--- config.mk ---
export PLATFORM = ihp-sg13g2
export DESIGN_NAME = alu_writeback
export DESIGN_NICKNAME = d
export VERILOG_FILES = /design/src/rtl/alu_writeback.sv
export SDC_FILE = /design/constraint.sdc
export NUM_CORES = 1
export LEC_CHECK = 0
export ABC_AREA = 1
export BUFFER_PORTS_ARGS = -buffer_cell sg13g2_buf_1
export CAP_MARGIN = 20
export CORE_MARGIN = 20
export CORE_UTILIZATION = 48
export CTS_CLUSTER_SIZE = 4
export DETAILED_ROUTE_END_ITERATION = 10
export GPL_TIMING_DRIVEN = 0
export PLACE_DENSITY_LB_ADDON = 0.05
export SYNTH_ARGS = -nofsm -noshare
export SYNTH_HDL_FRONTEND = slang
export SYNTH_SLANG_ARGS = --single-unit
--- constraint.sdc ---
create_clock -name clk -period 1.5 [get_ports clk]
set_input_delay 0.15 -clock clk [delete_from_list [all_inputs] [get_ports clk]]
set_output_delay 0.15 -clock clk [all_outputs]
set_load 0.02 [all_outputs]
--- src/rtl/alu_writeback.sv ---
// ALU writeback stage: 2-entry result buffer toward the register file plus architectural flags.
// Latency one cycle in to wb_*; in_ready depends only on occupancy, so wb_ready never reaches it combinationally.

package definitions_pkg;
  localparam logic [3:0] kADD   = 4'd0;
  localparam logic [3:0] kADC   = 4'd1;
  localparam logic [3:0] kSUB   = 4'd2;
  localparam logic [3:0] kAND   = 4'd3;
  localparam logic [3:0] kOR    = 4'd4;
  localparam logic [3:0] kXOR   = 4'd5;
  localparam logic [3:0] kMOV   = 4'd6;
  localparam logic [3:0] kCMP   = 4'd7;
  localparam logic [3:0] kSHIFT = 4'd8;
endpackage

module alu_writeback
  import definitions_pkg::*;
#(
  parameter int DATA_PATH_WIDTH = 8,
  parameter int REG_ADDR_WIDTH  = 3
) (
  input  logic                       clk,
  input  logic                       reset,
  input  logic                       in_valid,
  output logic                       in_ready,
  input  logic [3:0]                 in_op,
  input  logic [REG_ADDR_WIDTH-1:0]  in_rd,
  input  logic [DATA_PATH_WIDTH-1:0] in_result,
  input  logic                       in_carry,
  input  logic                       in_lt,
  input  logic                       in_gt,
  input  logic                       in_eq,
  input  logic                       flush,
  output logic                       wb_valid,
  input  logic                       wb_ready,
  output logic [REG_ADDR_WIDTH-1:0]  wb_addr,
  output logic [DATA_PATH_WIDTH-1:0] wb_data,
  output logic                       carry_flag,
  output logic                       lt_flag,
  output logic                       gt_flag,
  output logic                       eq_flag,
  output logic [15:0]                retire_count
);

  typedef enum logic [1:0] {
    EMPTY = 2'd0,
    ONE   = 2'd1,
    FULL  = 2'd2
  } state_t;

  typedef struct packed {
    logic [REG_ADDR_WIDTH-1:0]  addr;
    logic [DATA_PATH_WIDTH-1:0] data;
  } entry_t;

  state_t state, state_nxt;
  entry_t head, tail, new_entry;

  logic writes_rf, sets_carry, sets_cmp;
  logic accept, push, pop;

  always_comb begin
    writes_rf  = 1'b0;
    sets_carry = 1'b0;
    sets_cmp   = 1'b0;
    case (in_op)
      kADD, kADC, kSHIFT: begin
        writes_rf  = 1'b1;
        sets_carry = 1'b1;
      end
      kSUB, kAND, kOR, kXOR, kMOV: writes_rf = 1'b1;
      kCMP:    sets_cmp = 1'b1;
      default: ;
    endcase
  end

  assign new_entry = '{addr: in_rd, data: in_result};
  assign accept    = in_valid && in_ready && !flush;
  assign push      = accept && writes_rf;
  assign pop       = wb_valid && wb_ready && !flush;

  // Occupancy FSM; handshake outputs are a pure function of state.
  always_comb begin
    state_nxt = state;
    in_ready  = 1'b1;
    wb_valid  = 1'b0;
    case (state)
      EMPTY: begin
        if (push) state_nxt = ONE;
      end
      ONE: begin
        wb_valid = 1'b1;
        if (push && !pop)      state_nxt = FULL;
        else if (pop && !push) state_nxt = EMPTY;
      end
      FULL: begin
        wb_valid = 1'b1;
        in_ready = 1'b0;
        if (pop) state_nxt = ONE;
      end
      default: state_nxt = EMPTY;
    endcase
    if (flush) state_nxt = EMPTY;
  end

  always_ff @(posedge clk) begin
    if (reset) begin
      state        <= EMPTY;
      head         <= '0;
      tail         <= '0;
      carry_flag   <= 1'b0;
      lt_flag      <= 1'b0;
      gt_flag      <= 1'b0;
      eq_flag      <= 1'b0;
      retire_count <= '0;
    end else begin
      state <= state_nxt;
      // Head is always the oldest entry; tail only ever holds the second one.
      if (push && (state == EMPTY || (state == ONE && pop))) head <= new_entry;
      else if (push && state == ONE)                         tail <= new_entry;
      else if (pop && state == FULL)                         head <= tail;
      if (accept && sets_carry) carry_flag <= in_carry;
      if (accept && sets_cmp) begin
        lt_flag <= in_lt;
        gt_flag <= in_gt;
        eq_flag <= in_eq;
      end
      if (pop) retire_count <= retire_count + 16'd1;
    end
  end

  assign wb_addr = wb_valid ? head.addr : '0;
  assign wb_data = wb_valid ? head.data : '0;

endmodule

--- ihp-sg13g2_excerpts/config.mk ---
# From ihp-sg13g2/config.mk (excerpt)
# A value set with ?= is a default, which the design's own settings replace.
export DONT_USE_CELLS += \
sg13g2_lgcp_1 \
sg13g2_sighold \
sg13g2_slgcp_1 \
sg13g2_dfrbp_2
export CORE_MARGIN ?= 17.5
export PLACE_DENSITY ?= 0.65
export MIN_ROUTING_LAYER    ?= Metal2
export MAX_ROUTING_LAYER    ?= Metal5
--- ihp-sg13g2_excerpts/tech.lef ---
# From ihp-sg13g2/lef/sg13g2_tech.lef (excerpt)
LAYER Metal2
  TYPE ROUTING ;
  DIRECTION VERTICAL ;
  PITCH 0.48 ;
  WIDTH 0.20 ;
END Metal2
LAYER Metal3
  TYPE ROUTING ;
  DIRECTION HORIZONTAL ;
  PITCH 0.42 ;
  WIDTH 0.20 ;
END Metal3
LAYER Metal4
  TYPE ROUTING ;
  DIRECTION VERTICAL ;
  PITCH 0.48 ;
  WIDTH 0.20 ;
END Metal4
LAYER Metal5
  TYPE ROUTING ;
  DIRECTION HORIZONTAL ;
  PITCH 0.42 ;
  WIDTH 0.20 ;
END Metal5
# From ihp-sg13g2/lef/sg13g2_stdcell.lef (excerpt)
SITE CoreSite
  CLASS CORE ;
  SIZE 0.48 BY 3.78 ;
END CoreSite
--- ihp-sg13g2_excerpts/setRC.tcl ---
# From ihp-sg13g2/setRC.tcl (excerpt)
# kohm/um and pF/um, for estimates until the routed wires are extracted.
set_layer_rc -layer Metal2 -resistance 2.53519E-03 -capacitance 1.69121E-04
set_layer_rc -layer Metal3 -resistance 1.54329E-03 -capacitance 1.82832E-04
set_layer_rc -layer Metal4 -resistance 6.31424E-04 -capacitance 1.66454E-04
set_layer_rc -layer Metal5 -resistance 6.84051E-04 -capacitance 8.57431E-05
set_wire_rc -signal -resistance 2.07259E-03 -capacitance 1.73072E-04
set_wire_rc -clock -resistance 2.48603E-03 -capacitance 1.44812E-04
--- ihp-sg13g2_excerpts/cells.lib ---
/* Parts of the Liberty data used for synthesis and timing (excerpt, values as in the source).
   Cells: for some kinds of gate, the type with the most total area after synthesis. Some cells of
   the worst setup path after layout are included. Some of that path's arcs have their delay table,
   in full. The other tables are samples, cut to their first index points. Other cells, attributes
   and tables are omitted. */
/* ihp-sg13g2/lib/sg13g2_stdcell_typ_1p20V_25C.lib */
library (sg13g2_stdcell_typ_1p20V_25C) {
  delay_model : table_lookup;
  capacitive_load_unit (1,pf);
  leakage_power_unit : "1pW";
  time_unit : "1ns";
  voltage_unit : "1V";
  nom_temperature : 25;
  nom_voltage : 1.2;
  operating_conditions (sg13g2_stdcell_typ_1p20V_25C) {
    process : 1;
    temperature : 25;
    voltage : 1.2;
  }
  lu_table_template (TIMING_DELAY_7x7ds1) {
    variable_1 : input_net_transition;
    variable_2 : total_output_net_capacitance;
  }
  power_lut_template (passive_POWER_7x1ds1) {
    variable_1 : input_transition_time;
  }
  cell (sg13g2_a21oi_1) {
    area : 9.072;
    cell_leakage_power : 114.477;
    pin (Y) {
      direction : "output";
      function : "!((A1*A2)+B1)";
    }
    pin (A1) {
      direction : "input";
      capacitance : 0.00301392;
    }
    pin (A2) {
      direction : "input";
      capacitance : 0.00304949;
    }
    pin (B1) {
      direction : "input";
      capacitance : 0.00287829;
    }
  }
  cell (sg13g2_and2_1) {
    area : 9.072;
    pin (X) {
      direction : "output";
      function : "(A*B)";
      timing () {
        related_pin : "B";
        timing_sense : positive_unate;
        timing_type : combinational;
        cell_rise (TIMING_DELAY_7x7ds1) {
          index_1 ("0.0186, 0.0966, 0.174, 0.3294, 0.6408, 1.263, 2.5074");
          index_2 ("0.001, 0.0234, 0.039, 0.0648, 0.108, 0.18, 0.3");
          values ( \
            "0.0708644, 0.139707, 0.183297, 0.254913, 0.374553, 0.573992, 0.906072", \
            "0.101782, 0.171414, 0.21506, 0.286705, 0.406499, 0.60576, 0.938076", \
            "0.12286, 0.19369, 0.237393, 0.309169, 0.428788, 0.628273, 0.960245", \
            "0.153264, 0.226618, 0.270243, 0.341977, 0.461873, 0.661303, 0.993491", \
            "0.194895, 0.275986, 0.319144, 0.390797, 0.510158, 0.709518, 1.04161", \
            "0.249501, 0.343695, 0.388548, 0.460117, 0.57928, 0.778562, 1.11102", \
            "0.321032, 0.436225, 0.485923, 0.559083, 0.679413, 0.879465, 1.2122" \
          );
        }
      }
    }
    pin (A) {
      direction : "input";
      capacitance : 0.00254256;
    }
    pin (B) {
      direction : "input";
      capacitance : 0.00253612;
    }
  }
  cell (sg13g2_dfrbpq_1) {
    area : 48.9888;
    cell_leakage_power : 510.516;
    pin (Q) {
      direction : "output";
      function : "IQ";
    }
    pin (CLK) {
      direction : "input";
      capacitance : 0.00276968;
      internal_power () {
        rise_power (passive_POWER_7x1ds1) {
          index_1 ("0.0186, 0.0966");
          values ( \
            "0.0110468, 0.0106605" \
          );
        }
      }
    }
    pin (D) {
      direction : "input";
      capacitance : 0.00141962;
    }
    pin (RESET_B) {
      direction : "input";
      capacitance : 0.00508666;
    }
    ff (IQ,IQN) {
      clear : "RESET_B'";
      clocked_on : "CLK";
      next_state : "D";
    }
  }
  cell (sg13g2_inv_1) {
    area : 5.4432;
    cell_leakage_power : 63.0032;
    pin (Y) {
      direction : "output";
      function : "!(A)";
    }
    pin (A) {
      direction : "input";
      capacitance : 0.00286745;
    }
  }
  cell (sg13g2_nand2_1) {
    area : 7.2576;
    cell_leakage_power : 81.2456;
    pin (Y) {
      direction : "output";
      function : "!(A*B)";
    }
    pin (A) {
      direction : "input";
      capacitance : 0.00288593;
    }
    pin (B) {
      direction : "input";
      capacitance : 0.00297812;
    }
  }
  cell (sg13g2_nor3_2) {
    area : 16.3296;
    pin (Y) {
      direction : "output";
      function : "!(A+B+C)";
      timing () {
        related_pin : "C";
        timing_sense : negative_unate;
        timing_type : combinational;
        cell_fall (TIMING_DELAY_7x7ds1) {
          index_1 ("0.0186, 0.0966, 0.174, 0.3294, 0.6408, 1.263, 2.5074");
          index_2 ("0.001, 0.0468, 0.078, 0.1296, 0.216, 0.36, 0.6");
          values ( \
            "0.0219158, 0.0750388, 0.109612, 0.166759, 0.262387, 0.421814, 0.687382", \
            "0.0433905, 0.121461, 0.158881, 0.217158, 0.312757, 0.472176, 0.737876", \
            "0.0543906, 0.156197, 0.200116, 0.263631, 0.361862, 0.52141, 0.786924", \
            "0.0677191, 0.208145, 0.264289, 0.341338, 0.451942, 0.617763, 0.884254", \
            "0.0840272, 0.283749, 0.360884, 0.462441, 0.600295, 0.792951, 1.07718", \
            "0.100625, 0.386853, 0.497984, 0.638178, 0.825801, 1.07197, 1.41163", \
            "0.110892, 0.514108, 0.677646, 0.884244, 1.14497, 1.48558, 1.93061" \
          );
        }
      }
    }
    pin (A) {
      direction : "input";
      capacitance : 0.00575969;
    }
    pin (B) {
      direction : "input";
      capacitance : 0.0057518;
    }
    pin (C) {
      direction : "input";
      capacitance : 0.00557185;
    }
  }
}
# The excerpt's cells in the synthesized netlist

Instances and area:

| cell                          | number | area of all instances (um^2) |
|---|---|---|
| dfrbpq_1                      | 44     | 2155.5 |
| a21oi_1                       | 28     | 254.0 |
| inv_1                         | 38     | 206.8 |
| nand2_1                       | 28     | 203.2 |
| nor3_2                        | 2      | 32.7 |
| and2_1                        | 3      | 27.2 |
| types not in the excerpt (13) | 108    | 952.1 |
| total                         | 251    | 3831.6 |

# Slew, load and delay along the final worst setup path

Loads are pin plus wire capacitance. Wire resistance can move a delay away from a plain table lookup.

Path type: register -> register
Launch clock arrival: 0.2210 ns

Arcs:

| cell     | timing arc | transitions  | wire delay to the input (ns) | slew at the input (ns) | fanout | load (pF) | arc delay (ns) |
|---|---|---|---|---|---|---|---|
| dfrbpq_2 | CLK to Q   | rise to fall | 0.0000                       | 0.0434                 | 4      | 0.0189    | 0.2030 |
| xnor2_1  | A to Y     | fall to fall | 0.0002                       | 0.0416                 | 2      | 0.0115    | 0.1269 |
| nor2b_2  | A to Y     | fall to rise | 0.0001                       | 0.0852                 | 2      | 0.0095    | 0.0760 |
| nand4_1  | B to Y     | rise to fall | 0.0001                       | 0.0660                 | 2      | 0.0094    | 0.1549 |
| nor3_2   | C to Y     | fall to rise | 0.0001                       | 0.1401                 | 2      | 0.0099    | 0.1207 |
| nand4_1  | A to Y     | rise to fall | 0.0002                       | 0.1109                 | 2      | 0.0099    | 0.1614 |
| nor3_2   | C to Y     | fall to rise | 0.0001                       | 0.1474                 | 5      | 0.0223    | 0.1828 |
| and2_1   | B to X     | rise to rise | 0.0002                       | 0.1804                 | 2      | 0.0079    | 0.1459 |
| buf_1    | A to X     | rise to rise | 0.0000                       | 0.0469                 | 1      | 0.0082    | 0.0828 |
| nor3_2   | C to Y     | rise to fall | 0.0001                       | 0.0426                 | 1      | 0.0028    | 0.0309 |

Arrival time: 1.5073 ns
Data required time: 1.6036 ns
Setup slack: 0.0963 ns

==> impl_metrics.csv <==
group,metric,value,unit
outcome,run_status,"complete, no violations",
job,maxCapViolations,0,
floorplanning,fp.dieArea,0.0167,mm²
synth,post_synth_num_cell_types,19,
detailed_routing,per_cell_via_count_in_the_routed_design,4.75,
detailed_routing,detail_route.drc_violations,0,
cells_and_area,layoutNonFillerInstCount,400,
cts,cts_num_sinks,44,
synth,synth-seq-cells,44,
floorplanning,floorplan.rows,22,
floorplanning,core,0.00738,mm²
critical_path,critical_path.max_fanout,5,
timing,fanout_violations,0,
power,p_leak,155,nW
place,place_congestion,0.523,
detailed_routing,detailedRoute.firstIterationViolations,69,
cells_and_area,design.final.nets,422,
global_route,grt_util_metal4,0,%
synth,synth_ff_type,"sg13g2_dfrbpq_1",
cells_and_area,diodes,0,
cts,cts_max_level,3,
detailed_routing,drt-wirelength-per-cell,18.8,µm
floorplanning,initial_core_util,51.9,%
synth,synth_commonest_cells,"sg13g2_dfrbpq_1, sg13g2_inv_1, sg13g2_a21oi_1, sg13g2_nand2_1, sg13g2_nor2_1",
cts,numCtsBuffers,9,
cts,cts-root-to-sink-buffers,2,
synth,post_synth_inst_count,251,
cts,cts-root-buf,"sg13g2_buf_4",
critical_path,cp_slowest_cell,"sg13g2_dfrbpq_2",
global_route,grt-busiest-layer,"Metal2",
cts,cts_hold_repair.buffers,0,
cells_and_area,area_growth,31.9,%
critical_path,crit_path_end_kind,"flop",
place,placement.cell_area,0.00462,mm²
synth,syn_area_per_cell,15.3,µm²
critical_path,critPathBufInv,1,
detailed_routing,via_count,1900,
critical_path,crit_arrival,1510,ps
timing,max_slew.worst_pin.slew,180,ps
place,dp.cells,359,
worst_hold_path,min_path_type,"in2reg",
cells_and_area,layout-drive-gt1-share,8.25,%
cts,clock_latency,220,ps
critical_path,largest_stage_delay_worst_path,200,ps
global_route,gr-total-overflow,0,
detailed_routing,drt-pass1-iter-count,4,
synth,ys_warn_count,1,
synth,synth_top_area_share,56.3,%
synth,synth-seq-area-share,56.3,%
global_route,first_global_vias,2045,
detailed_routing,ant_nets,0,
floorplanning,ioPinCount,57,
timing,post_route_fraction_of_the_period_consumed_by_the_critical_path,93.6,%
timing,unrepaired_setup_endpoints_after_global_routing,"true",
global_route,global_routing_metal3_resource_utilization,10.5,%
detailed_routing,wirelength,7510,µm
floorplanning,fp.dieH,129,µm
timing,final.min_clock_period,1400,ps
power,max-vdd-ir-drop,3820,µV
floorplanning,chipWidth,129,µm
synth,top_count_cell_post_synth,"sg13g2_dfrbpq_1",
place,dpl.hpwl,5830,µm
cells_and_area,postLayoutCoreUtil,68.5,%
synth,synth.cell_area,0.00383,mm²
cts,cts_tree,"built",
critical_path,worstPathCellList,"xnor2_1, nor2b_2, nand4_1, nor3_2, nand4_1, nor3_2, and2_1, buf_1, nor3_2",
critical_path,critical-path-top-cell-by-count,"sg13g2_nor3_2",
critical_path,critical_path.startpoint_type,"flop",
synth,post_synth_main_area_contributors,"sg13g2_dfrbpq_1, sg13g2_a21oi_1, sg13g2_inv_1, sg13g2_nand2_1, sg13g2_nor2_1",
critical_path,worst-endpoint-required,1600,ps
critical_path,worst_path_dominant_cell_family,"simple AND/OR/NAND/NOR gates",
cts,cts.reportedPaths.clkPinSlew,40,ps
timing,clock_skew,6.00,ps
power,power_density,436,mW/mm²
global_route,grt_start_max_net_pins,9,
timing,timing.slew.headroom,92.8,%
critical_path,crit_type,"reg2reg",
place,io_buffers,55,
timing,setup_viol,0,
cells_and_area,filler_cell_count,421,
global_route,grt_usage,6.57,%
synth,yosysTopAreaCell,"sg13g2_dfrbpq_1",
cells_and_area,finish.instance_area,0.00505,mm²
timing,timing.final.max_slew_violations,0,
global_route,grt_antenna_before_repair,0,
global_route,grt_first_pass_wirelength,12000,µm
timing,finalHoldViolations,0,
global_route,globalRoutemetal2Util,16.5,%
timing,maxClockFrequency,712,MHz
floorplanning,taps,0,
-- final timing paths --
check           start               end  slack [ps]  cells past startpoint
max          state[0]  retire_count[13]         100                      9
min             in_gt           gt_flag         130                      3
max reg2reg  state[0]  retire_count[13]         100                      9
min reg2reg   gt_flag           gt_flag         290                      2
-- registers in the layout, summed over array words and instances (netlist names) --
register and flops:
eq_flag 1, carry_flag 1, retire_count 16, lt_flag 1, state 2, tail 11, gt_flag 1, head 11
-- routing by layer --
metal   vias up  wire (µm)
Metal5        -          0
Metal4        0        157
Metal3       22       3410
Metal2      774       3940
Metal1     1104          -
-- final cells by class --
class | count | area, µm² | share of cell area [%]
clock buffers | 9 | 131 | 2.58
multi-input cells | 158 | 1430 | 28.2
clock inverters | 4 | 21.8 | 0.431
repair buffers | 94 | 715 | 14.1
flip-flops and latches | 44 | 2160 | 42.8
tie cells | 44 | 319 | 6.32
plain buffers | 9 | 68.9 | 1.36
inverters | 38 | 209 | 4.13
-- per-stage QoR --
stage               total power (W)  setup slack [ps]  TNS, ps  hold WS, ps
global placement            0.00173              -169    -3000          276
finish                      0.00220              96.3        0          126
CTS                         0.00221              2.55        0          116
global route                0.00229             -27.2     -133          112
floorplan                   0.00169              96.8        0          267
detailed placement          0.00173              -219    -3560          279
-- what timing repair did --
| item | in CTS | in global routing |
|---|---|---|
| setup buffers | 15 | 15 |
| resized for setup | 9 | 15 |
| hold endpoints to repair | 0 | 0 |
| pin swaps | 7 | 17 |
| setup endpoints to repair | 23 | 25 |
-- kinds of logic after synthesis --
kind of cell,after synthesis,synth area share [%]
AND/OR/NAND/NOR,101,22.1
AO/OA/AOI/OAI,56,13.8
buffers and inverters,48,7.29
flip-flops,44,56.3
XOR/XNOR,1,0.379
other,1,0.189
-- power breakdown --
part | internal, W | switching (W)
Combinational | 0.0000437 | 0.0000677
Sequential | 0.00161 | 0.00000573
Clock | 0.000228 | 0.000252
Total | 0.00188 | 0.000325
-- tightest hold or removal path: stages --
cell and delay, ps:
sg13g2_buf_1 50, sg13g2_o21ai_1 80, sg13g2_a21oi_1 30
-- layout by cell type, fill, tap and decap left out, types with 2 or more instances in the layout --
cell type,instances
sg13g2_buf_2,3
sg13g2_buf_1,97
sg13g2_and2_1,2
sg13g2_dfrbpq_2,4
sg13g2_dfrbpq_1,40
sg13g2_tiehi,44
sg13g2_a21oi_1,28
sg13g2_o21ai_1,17
sg13g2_nor2_1,21
sg13g2_nand2b_1,6
sg13g2_nand2_1,25
sg13g2_buf_4,11
sg13g2_nor2_2,3
sg13g2_nor2b_1,14
sg13g2_nand4_1,3
sg13g2_nor3_1,15
sg13g2_nand2_2,4
sg13g2_a22oi_1,11
sg13g2_nand3_1,2
sg13g2_inv_1,41
sg13g2_nor3_2,4
Power figures use the tool's default switching activity.
